[config.mk]
export PLATFORM = ihp-sg13g2
export DESIGN_NAME = ysyx_22040895_mem_arbiter
export DESIGN_NICKNAME = d
export VERILOG_FILES = /design/src/rtl/ysyx_22040895_mem_arbiter.sv
export SDC_FILE = /design/constraint.sdc
export NUM_CORES = 1
export LEC_CHECK = 0
export ABC_AREA = 0
export BUFFER_PORTS_ARGS = -buffer_cell sg13g2_buf_1
export CELL_PAD_IN_SITES_DETAIL_PLACEMENT = 2
export CELL_PAD_IN_SITES_GLOBAL_PLACEMENT = 2
export CORE_ASPECT_RATIO = 2
export CORE_MARGIN = 20
export CORE_UTILIZATION = 34
export DETAILED_ROUTE_END_ITERATION = 10
export MAX_ROUTING_LAYER = Metal4
export PLACE_DENSITY_LB_ADDON = 0.25
export SYNTH_ARGS = -nofsm -noshare
export SYNTH_HDL_FRONTEND = slang
export SYNTH_SLANG_ARGS = --single-unit
[constraint.sdc]
create_clock -name clk -period 1.65 [get_ports clk]
set_input_delay 0.2475 -clock clk [delete_from_list [all_inputs] [get_ports clk]]
set_output_delay 0.2475 -clock clk [all_outputs]
set_load 0.005 [all_outputs]
[src/rtl/ysyx_22040895_mem_arbiter.sv]
// Two-master (IFU/LSU) single-outstanding memory arbiter with WAIT timeout.
// Optional round-robin arbitration: define YSYX_22040895_ARB_RR_EN (otherwise LSU has fixed priority).
//
// state | meaning
// IDLE  | no transaction; grant a requester and capture its fields
// REQ   | mem_req_o asserted with captured fields until mem_ready_i
// WAIT  | waiting for mem_rvalid_i or the timeout
module ysyx_22040895_mem_arbiter #(
  parameter int AW  = 64,
  parameter int DW  = 64,
  parameter int TMO = 255
) (
  input  logic          clk,
  input  logic          rst,
  input  logic          if_req_i,
  input  logic [AW-1:0] if_addr_i,
  output logic          if_gnt_o,
  output logic          if_rvalid_o,
  output logic [DW-1:0] if_rdata_o,
  output logic          if_err_o,
  input  logic          ls_req_i,
  input  logic          ls_we_i,
  input  logic [AW-1:0] ls_addr_i,
  input  logic [DW-1:0] ls_wdata_i,
  input  logic [7:0]    ls_wmask_i,
  output logic          ls_gnt_o,
  output logic          ls_rvalid_o,
  output logic [DW-1:0] ls_rdata_o,
  output logic          ls_err_o,
  output logic          mem_req_o,
  output logic          mem_we_o,
  output logic [AW-1:0] mem_addr_o,
  output logic [DW-1:0] mem_wdata_o,
  output logic [7:0]    mem_wmask_o,
  input  logic          mem_ready_i,
  input  logic          mem_rvalid_i,
  input  logic [DW-1:0] mem_rdata_i
);

  typedef enum logic [1:0] {
    S_IDLE,
    S_REQ,
    S_WAIT
  } state_t;

  localparam logic [7:0] TMO_LAST = 8'(TMO - 1);

  state_t        state;
  state_t        state_nxt;
  logic          owner;      // 1 = LSU
  logic [7:0]    cnt;
  logic [AW-1:0] addr_q;
  logic [DW-1:0] wdata_q;
  logic [7:0]    wmask_q;
  logic          we_q;
  logic          pick_ls;
  logic          any_req;
  logic          resp_hit;
  logic          tmo_hit;

`ifdef YSYX_22040895_ARB_RR_EN
  logic last_owner;
  // On contention, favour whoever was not granted most recently.
  assign pick_ls = ls_req_i && (!if_req_i || !last_owner);

  always_ff @(posedge clk or negedge rst) begin
    if (!rst) begin
      last_owner <= 1'b0;
    end else if (state == S_IDLE && any_req) begin
      last_owner <= pick_ls;
    end
  end
`else
  assign pick_ls = ls_req_i;
`endif

  assign any_req     = if_req_i || ls_req_i;
  assign mem_req_o   = (state == S_REQ);
  assign mem_we_o    = we_q;
  assign mem_addr_o  = addr_q;
  assign mem_wdata_o = wdata_q;
  assign mem_wmask_o = wmask_q;

  always_comb begin
    state_nxt = state;
    if_gnt_o  = 1'b0;
    ls_gnt_o  = 1'b0;
    resp_hit  = 1'b0;
    tmo_hit   = 1'b0;
    case (state)
      S_IDLE: begin
        // gnt is combinational, so gate it while reset is asserted
        if (any_req && rst) begin
          ls_gnt_o  = pick_ls;
          if_gnt_o  = !pick_ls;
          state_nxt = S_REQ;
        end
      end
      S_REQ: begin
        if (mem_ready_i) state_nxt = S_WAIT;
      end
      S_WAIT: begin
        if (mem_rvalid_i) begin
          resp_hit  = 1'b1;
          state_nxt = S_IDLE;
        end else if (cnt == TMO_LAST) begin
          tmo_hit   = 1'b1;
          state_nxt = S_IDLE;
        end
      end
      default: state_nxt = S_IDLE;
    endcase
  end

  always_ff @(posedge clk or negedge rst) begin
    if (!rst) begin
      state   <= S_IDLE;
      owner   <= 1'b0;
      cnt     <= 8'd0;
      addr_q  <= '0;
      wdata_q <= '0;
      wmask_q <= 8'd0;
      we_q    <= 1'b0;
    end else begin
      state <= state_nxt;
      if (state == S_IDLE && any_req) begin
        owner   <= pick_ls;
        addr_q  <= pick_ls ? ls_addr_i : if_addr_i;
        wdata_q <= pick_ls ? ls_wdata_i : '0;
        wmask_q <= pick_ls ? ls_wmask_i : 8'hFF;
        we_q    <= pick_ls && ls_we_i;
      end
      if (state == S_REQ) begin
        cnt <= 8'd0;
      end else if (state == S_WAIT) begin
        cnt <= cnt + 8'd1;
      end
    end
  end

  always_ff @(posedge clk or negedge rst) begin
    if (!rst) begin
      if_rvalid_o <= 1'b0;
      if_err_o    <= 1'b0;
      if_rdata_o  <= '0;
      ls_rvalid_o <= 1'b0;
      ls_err_o    <= 1'b0;
      ls_rdata_o  <= '0;
    end else begin
      if_rvalid_o <= (resp_hit || tmo_hit) && !owner;
      if_err_o    <= tmo_hit && !owner;
      ls_rvalid_o <= (resp_hit || tmo_hit) && owner;
      ls_err_o    <= tmo_hit && owner;
      // Timeout returns zero data; rdata otherwise holds between pulses.
      if ((resp_hit || tmo_hit) && !owner) if_rdata_o <= resp_hit ? mem_rdata_i : '0;
      if ((resp_hit || tmo_hit) && owner) ls_rdata_o <= resp_hit ? mem_rdata_i : '0;
    end
  end

endmodule

# --- Word level (Yosys, flattened, before mapping) ---
# Cells that the tools add are included.
totals:
  ff_bits: 280
  latch_bits: 0
  ramBits: 0
  rom_bits: 0
  output_inout_bits: 272
  wordCells: 54
  mem_count: 0
classes:
  add_sub_neg: 1
  mul: 0
  div_mod_pow: 0
  n_lt_le_gt_ge: 0
  eq_ne: 6
  shift: 0
  n_mux: 20
  n_bitwise: 0
  reduce_logical: 14
op_table:
  columns: ["cell", "count"]
  rows:
  - ["two-way mux 64 bit", 3]
  - ["two-way mux 8 bit", 3]
  - ["two-way mux 1 bit", 9]
  - ["adder 8 x 1 -> 8 bit (second input constant)", 1]
  - ["== test 8 bit (second input constant)", 1]
  - ["two-way mux 2 bit", 4]
  - ["logical AND 1 bit", 7]
  - ["case mux 2 bit (3 select lines)", 1]
  - ["!= test 3 bit (second input constant)", 1]
  - ["AND reduction 3 bit", 1]
  - ["== test 2 x 1 -> 1 bit (second input constant)", 1]
  - ["== test 2 bit (second input constant)", 1]
  - ["zero test 1 bit", 2]
  - ["zero test 2 bit", 1]
  - ["logical OR 1 bit", 2]
  - ["!= test 2 x 1 -> 1 bit (second input constant)", 1]
  - ["!= test 2 bit (second input constant)", 1]
  - ["nonzero test 2 bit", 1]

# --- Depth between registers and ports, before layout ---
# Gate-level depths: netlist of run 1.
depth:
  ltp_word: 6
  depth_mapped: 9
  depth_no_buf: 4

# --- Least setup slack after synthesis of run 1 ---
# OpenSTA, ideal clock, no wires.
synth_path:
  path_type: "in2out"
  from: "in ls_req_i"
  to: "out if_gnt_o"
  t_arrival_ps: 779
  path_slack_ps: 624
  cell_stages: 6
  n_path_buf: 4
  cell_sequence: "buf_2 o21ai_1 buf_2 buf_4 buf_2 nor3_1"
synth_via:
  elab_chain_cells: 4
  elab_cells_between_ends: 5
synth_lines:
  columns: ["element", "line", "source"]
  rows:
  - ["start: declaration", "21", "input logic ls_req_i,"]
  - ["logical OR 1 bit", "77", "assign any_req = if_req_i || ls_req_i;"]
  - ["logical AND 1 bit", "93", "if (any_req && rst) begin"]
  - ["two-way mux 1 bit *", "93", null]
  - ["two-way mux 1 bit *", "90", "case (state)"]
  - ["end: declaration", "17", "output logic if_gnt_o,"]
# Every way passes the cells marked *; elsewhere a longest branch is shown, timed or not.

# --- Worst setup path in the final report of run 1 ---
layout_path:
  from: "reg state[0]"
  to: "out if_gnt_o"
layout_via:
  elab_chain_cells: 2
layout_lines:
  columns: ["element", "line", "source"]
  rows:
  - ["start: declaration", "48", "state_t state;"]
  - ["start signal: assignment", "125", "state <= state_nxt;"]
  - ["zero test 2 bit", "90", null]
  - ["two-way mux 1 bit", "90", null]
# No other way between the ends.

==> results of run 1 <==
[worst max-delay path: cells and delay by family (launching register included)]
kind | cells | cell delay, ns
buf+inv | 4 | 0.50
simple gates | 2 | 0.19
flops | 1 | 0.17
compound gates | 1 | 0.12
[metrics by stage]
step	setup WS [ns]	area (um^2)	utilization, %	hold WS, ns	power (mW)
2_1_floorplan	0.624	22100	-	0.270	15.5
3_3_place_gp	0.298	26200	41.1	0.271	18.2
3_5_place_dp	0.0807	26200	41.1	0.274	18.4
4_1_cts	0.0318	28400	44.6	0.106	24.9
5_1_grt	0.00634	28500	44.6	0.0991	25.8
6_report	0.156	28500	44.6	0.149	24.7
[routing by layer]
layer	up-vias	GRT usage, %	wire length (um)
Metal1	5342	-	-
Metal2	4904	23.0	32900
Metal4	0	0.0398	283
Metal3	32	18.3	35600
Metal5	-	-	0
[sequential cells by signal (all words and copies together) (netlist names), 2 cells and up]
| signal | flops |
|---|---|
| state | 2 |
| cnt | 8 |
| mem_wdata_o | 64 |
| mem_wmask_o | 8 |
| mem_addr_o | 64 |
| ls_rdata_o | 64 |
| if_rdata_o | 64 |
[area by class of cell]
type	instances	area [um^2]	area share [%]
multi-input combinational	655	6470	22.7
inverter	88	479	1.68
timing repair buffer	737	5570	19.6
sequential	280	13700	48.2
clock buffer	49	2220	7.81
[synth_stat cells]
cell and count:
dfrbpq_1 280, a21oi_1 70, buf_1 18, nand3b_1 3
o21ai_1 76, nand2_1 69, and2_1 130, a21o_1 132
nor3_1 7, nor4_1 4, nor2b_1 69, nand3_1 5
buf_16 12, buf_8 8, nand2b_1 4, or3_1 1
nand4_1 1, buf_2 30, nor2_1 7, buf_4 18
nor3_2 3, a22oi_1 73, inv_1 88, mux2_1 1
[power by group]
part | internal (mW) | switching (mW)
registers | 12.8 | 0.909
clock network | 4.32 | 2.14
logic | 2.04 | 2.48
total | 19.2 | 5.52
[what timing repair did]
item,4_1_cts,5_1_grt
setup endpoints to repair,0,10
setup buffers,0,2
resized for setup,0,1
hold buffers,0,0
[worst max-delay path by stage]
stage               slack [ns]  cells past startpoint      from         endpoint
finish                    0.16                      7  state[0]         if_gnt_o
global route             0.006                      7  state[0]         if_gnt_o
CTS                       0.03                      7  state[0]         if_gnt_o
detailed placement        0.08                      7    cnt[5]   ls_rdata_o[47]
global placement          0.30                      7  ls_req_i  mem_wdata_o[62]
floorplan                 0.62                      6  ls_req_i         if_gnt_o
[cell families (layout without fill, tap and decap cells)]
kind of cell / after synthesis / after routing / share of synthesized area, %
compound gates: 351 / 351 / 17.2
simple gates: 303 / 303 / 12.0
buf+inv: 174 / 874 / 8.50
mux: 1 / 1 / 0.0822
flops: 280 / 280 / 62.2
==> flow_summary.ini, run 1 <==
[placed_design]
hpwl_um = 57800
dpl.cell_count = 1758
gp_congestion = 0.798
port_buffers = 542

[worst_setup_path]
ff2ff_path_depth = 8
required_ns = 1.40
cp.arrival_ns = 1.25
crit_path_end_kind = primary output
cpMaxStageDelayCell = dfrbpq_1
slowest_delay_ns = 0.17
cp_max_fo = 8
crit_path_frequent_cell = buf_1
ff2ff_setup_slack_ns = 0.17
cp_cell_sequence = buf_1 > nor2_2 > o21ai_1 > buf_8 > buf_2 > nor3_1 > buf_1
crit_path_start_kind = flip-flop
worstSetupPathType = reg2out
r2r_start = cnt[5]
r2r_end = ls_rdata_o[44]

[die]
dieArea_mm2 = 0.0881
num_rows = 94
die_w_um = 220
ios = 543
core_area_mm2 = 0.0638
die_h_um = 400
initial_utilization_pct = 34.6
tapCellCount = 0

[timing]
drv_fanout = 0
max_slew_margin_pct = 84.2
finalHoldViolations = 0
worst_pin_slew_ns = 0.397
fin_crit_sh_pct = 90.5
setup_viol = 0
rsz0062_at_grt = no
period_needed_ns = 1.49
slew_viol_final = 0
skew_ns = 0.00528
fmax_mhz = 670
setup_tns_ns = 0

[layout]
syn_to_final_growth_pct = 29.0
mostFrequentLayoutCells = buf_1, dfrbpq_1, a21o_1
fin_cells = 1809
layout_commonest_cell = buf_1
diodes = 0
fillCellCount = 4139
drive_above_1_share_pct = 5.69
finalNetCount = 2077

[worst_hold_path]
min_to = mem_wmask_o[1]
holdPathStages = 3
hold_start = ls_wmask_i[1]
hold_path_class = in2reg

[job]
maxCapViolCount = 0

[routing]
drc = 0
via_per_inst = 5.68
drtIter0Drc = 401
drt-wirelength-per-cell_um = 38.1
first_pass_iters = 4
routed_wl_um = 68900
route.antenna.remaining_nets = 0
vias = 10300

[global_route]
overflow = 0
grt_usage_pct = 14.1
grt_pass1_vias = 11900
antenna_found_initial = 0
grt_max_degree = 9
grt_pass1_wl_um = 99400

[synth]
seq_area_frac_synth_pct = 62.2
yosysUniqueCellTypes = 24
netlist_area_mm2 = 0.0221
ys_seq_elements = 280
synthTopCellsByArea = dfrbpq_1, a21o_1, and2_1
synth_top_area_share_pct = 62.2
synthCells = 1109
syn_avg_cell_area_um2 = 19.9
yosys.area.top_type = dfrbpq_1
synth_fp_nets = 1380
ys_warn_count = 1

[clock_network]
cts_buffers = 44
cts_tree = done
htree_levels = 3
clock_sinks = 280
clk_latency_ns = 0.27
clockBufferDepth = 3
cts_root_buf = buf_16
clkSlewWorstSetupHoldPaths_ns = 0.03

[run_status]
status = completed

[pwr]
vdd.ir_drop.worst_mv = 25.4
power.density_mw_per_mm2 = 867
p_leak_nw = 2340
Power figures use the tool's default switching activity.
==> run 2, diff against run 1 <==
- PLACE_DENSITY: unset -> 0.82
- PLACE_DENSITY_LB_ADDON: 0.25 -> unset
==> flow_summary.ini, run 2 (synthesis results as in run 1) <==
[die]
num_rows = 94
ios = 543
tapCellCount = 0
die_h_um = 400
die_w_um = 220
dieArea_mm2 = 0.0881
initial_utilization_pct = 34.6
core_area_mm2 = 0.0638

[pwr]
power.net_switching_mw = 5.67
internal-power_mw = 19.2
sw_frac_of_total_pct = 22.8
combPwrFrac_pct = 18.8
pwr-share-seq_pct = 55.3
vdd.ir_drop.worst_mv = 10.8
power.density_mw_per_mm2 = 869
p_leak_nw = 2340
p_clk_share_pct = 25.9

[layout]
regArea_mm2 = 0.0137
layout_commonest_cell = buf_1
syn_to_final_growth_pct = 29.7
finish.utilization_pct = 44.9
mostFrequentLayoutCells = buf_1, dfrbpq_1, a21o_1
diodes = 0
drive_above_1_share_pct = 5.87
finalNetCount = 2074
multi_input_area_mm2 = 0.00647
fillCellCount = 4112

[clock_network]
clk_latency_ns = 0.28
cts_buffers = 44
clkSlewWorstSetupHoldPaths_ns = 0.02
cts_tree = done
clockBufferDepth = 3
cts_root_buf = buf_16
clock_sinks = 280
htree_levels = 3

[routing]
route.antenna.remaining_nets = 0
routed_wl_um = 70100
vias = 10500
first_pass_iters = 4
drt-wirelength-per-cell_um = 38.8
via_per_inst = 5.80
drtIter0Drc = 510
drc = 0

[timing]
worst_pin_slew_ns = 0.349
setup_viol = 0
max_slew_margin_pct = 86.1
period_needed_ns = 1.50
finalHoldViolations = 0
slew_viol_final = 0
fmax_mhz = 667
fin_crit_sh_pct = 90.9
drv_fanout = 0
skew_ns = 0.0121
setup_tns_ns = 0
rsz0062_at_grt = no

[global_route]
overflow = 0
antenna_found_initial = 0
grt_pass1_wl_um = 101000
grt_pass1_vias = 11700
grt_max_degree = 9
grt_usage_pct = 14.5

[worst_setup_path]
cp.arrival_ns = 1.25
cp_max_fo = 8
worstSetupPathType = reg2out
required_ns = 1.40
r2r_end = if_rdata_o[38]
ff2ff_setup_slack_ns = 0.22
crit_path_start_kind = flip-flop
timing.critical_path.from = state[0]
ff2ff_path_depth = 6
r2r_start = cnt[5]
crit_path_end_kind = primary output

[worst_hold_path]
min_to = mem_wmask_o[6]
hold_path_class = in2reg
holdPathStages = 3
hold_start = ls_wmask_i[6]

[run_status]
status = completed

[job]
maxCapViolCount = 0

[placed_design]
gp_congestion = 0.859
hpwl_um = 58300
port_buffers = 542
-- run 2: changes by cell type in the layout (fill, tap and decap cells not counted), sizes merged --
cell	delta
buf	-3
-- run 2: metrics by stage --
step	cells	instance area, um^2	total power [mW]	hold WS (ns)	worst slack, ns
after global routing	1806	28600	25.9	0.0941	0.00798
after CTS	1804	28600	25.1	0.0871	0.00220
after detailed placement	1755	26400	18.5	0.276	0.219
final	1806	28600	24.9	0.158	0.150
after floorplan	1109	22100	15.5	0.270	0.624
after global placement	1754	26400	18.2	0.271	0.302
-- run 2: worst max path at each step --
stage,end,slack [ns],cells after the start
final,if_gnt_o,0.15,6
after global routing,if_gnt_o,0.008,6
after CTS,if_gnt_o,0.002,6
after detailed placement,mem_addr_o[19],0.22,8
after global placement,if_rdata_o[38],0.30,7
after floorplan,if_gnt_o,0.62,6
-- run 2: area by class of cell --
class	instances	share of cell area (%)
inverter	88	1.67
timing repair buffer	734	20.0
clock buffer	49	7.77
multi-input combinational	655	22.6
sequential	280	47.9
-- run 2: timing repair --
action | 4_1_cts | 5_1_grt
setup buffers | 0 | 2
endpoints found under the setup margin | 0 | 1
resized for setup | 0 | 0
hold buffers | 0 | 0
-- run 2: layer usage --
metal   vias to the layer above  track usage, %  wire, um
Metal5                        -               -         0
Metal1                     5345               -         -
Metal3                      107            16.1     31700
Metal2                     5030            26.7     37600
Metal4                        0          0.0696       747
-- run 2: power by group through the flow --
stage | Clock, mW | Sequential [mW] | Combinational [mW]
2_1_floorplan | 0 | 13.6 | 1.91
3_3_place_gp | 0 | 13.7 | 4.53
3_5_place_dp | 0 | 13.8 | 4.73
4_1_cts | 6.52 | 13.8 | 4.78
5_1_grt | 6.76 | 14.0 | 5.20
6_report | 6.45 | 13.7 | 4.69
-- run 2: critical path: stages (launching register included) --
cell      delay [ns]
dfrbpq_1        0.18
buf_1           0.15
nor2_1          0.14
o21ai_1         0.12
buf_2           0.16
nor3_1          0.11
buf_1           0.11
==> run 3, diff against run 2 <==
- CORE_ASPECT_RATIO: 2 -> 1.2
==> flow_summary.ini, run 3 (synthesis results as in run 1) <==
[layout]
drive_above_1_share_pct = 6.06
layout_commonest_cell = buf_1
fin_cells = 1799
diodes = 0
mostFrequentLayoutCells = buf_1, dfrbpq_1, a21o_1
finish.utilization_pct = 44.2
postLayoutCellArea_mm2 = 0.0284
finalNetCount = 2067
syn_to_final_growth_pct = 28.5

[placed_design]
gp_congestion = 0.710
dpl.cell_count = 1749
place_ws_ns = 0.136
hpwl_um = 57800
port_buffers = 542
placed_area_mm2 = 0.0263

[timing]
setup_tns_ns = 0
fmax_mhz = 670
skew_ns = 0.00858
max_slew_margin_pct = 84.2
setup_viol = 0
rsz0062_at_grt = no
whs_ns = 0.112
worst_pin_slew_ns = 0.396
drv_fanout = 0
period_needed_ns = 1.49
fin_crit_sh_pct = 90.5
layout_setup_ws_ns = 0.157
finalHoldViolations = 0
slew_viol_final = 0

[worst_hold_path]
hold_start = ls_wmask_i[3]
holdPathStages = 3
min_to = mem_wmask_o[3]
hold_path_class = in2reg

[job]
maxCapViolCount = 0

[die]
initial_utilization_pct = 34.4
ios = 543
die_w_um = 273
dieArea_mm2 = 0.0870
die_h_um = 319
core_area_mm2 = 0.0641
num_rows = 73
tapCellCount = 0

[worst_setup_path]
worstSetupPathType = reg2reg
cpMaxStageDelayCell = and2_2
required_ns = 1.84
crit_path_start_kind = flip-flop
cp_max_fo = 8
cp_cell_sequence = nor2_1 > and2_2 > buf_2 > buf_8 > buf_1 > buf_8 > a22oi_1 > inv_1
crit_path_end_kind = flip-flop
crit_path_frequent_cell = buf_8
r2r_end = mem_wdata_o[38]
critPathTopFamily = buffers and inverters
slowest_delay_ns = 0.22
cp.arrival_ns = 1.68
r2r_start = state[1]
path_buf_inv = 5
ff2ff_setup_slack_ns = 0.16
ff2ff_path_depth = 8

[pwr]
combPwrFrac_pct = 18.9
sw_frac_of_total_pct = 22.8
p_leak_nw = 2380
pwr-share-seq_pct = 56.5
power_mw = 24.4
power.net_switching_mw = 5.56
vdd.ir_drop.worst_mv = 14.8
internal-power_mw = 18.8
power.density_mw_per_mm2 = 859
p_clk_share_pct = 24.6

[routing]
vias = 10700
first_pass_iters = 4
route.antenna.remaining_nets = 0
via_per_inst = 5.93
routed_wl_um = 70200
drc = 0
drtIter0Drc = 511
drt-wirelength-per-cell_um = 39.0

[clock_network]
clockBufferDepth = 3
htree_levels = 3
clock_sinks = 280
cts_root_buf = buf_8
cts_tree = done
cts_buffers = 44
clk_latency_ns = 0.31
clkSlewWorstSetupHoldPaths_ns = 0.03

[global_route]
antenna_found_initial = 1
grt_pass1_vias = 11800
grt_pass1_wl_um = 101000
grt_max_degree = 9
overflow = 0
grt_usage_pct = 14.3

[run_status]
status = completed
-- run 3: cell types whose count changed in the layout (fill, tap and decap cells not counted) --
cell and delta:
and2_1 -1, and2_2 +1, buf_1 -9, buf_16 -9, buf_2 +1, buf_4 +4
buf_8 +6
-- run 3: layout make-up --
cell class                 count  area [um^2]
fill                        4148        35800
timing repair buffer         727         5660
sequential                   280        13700
multi-input combinational    655         6470
inverter                      88          479
clock buffer                  49         2030
-- run 3: how the worst max path moves through the flow --
stage	from	end	slack, ns	depth (start not counted)
floorplan	ls_req_i	if_gnt_o	0.62	6
global placement	cnt[0]	ls_rdata_o[36]	0.27	6
detailed placement	state[1]	mem_wdata_o[40]	0.14	8
CTS	state[1]	if_gnt_o	0.03	5
global route	state[1]	if_gnt_o	0.02	5
finish	state[1]	mem_wdata_o[38]	0.16	8
-- run 3: worst register-to-register path: stages, from the launching register on --
cell and delay (ns):
dfrbpq_1 0.21, nor2_1 0.20, and2_2 0.22, buf_2 0.17
buf_8 0.10, buf_1 0.19, buf_8 0.14, a22oi_1 0.07
inv_1 0.05
-- run 3: what timing repair did --
item                                   4_1_cts  5_1_grt
setup endpoints to repair                    0        7
hold buffers                                 0        0
gates resized for setup                      0        1
endpoints found under the hold margin        0        0
setup buffers                                0        1
-- run 3: per-layer routing --
layer   global-route usage (%)  up-vias  routed length [um]
Metal1                       -     5315                   -
Metal2                    28.1     5220               41000
Metal3                    14.4      137               27800
Metal4                   0.239        0                1430
Metal5                       -        -                   0
-- run 3: power by group through the flow --
stage               Clock, mW  Combinational [mW]  Sequential [mW]
floorplan                   0                1.91             13.6
global placement            0                4.46             13.7
detailed placement          0                4.64             13.8
CTS                      6.04                4.70             13.8
global route             6.28                5.11             14.0
finish                   6.00                4.60             13.8
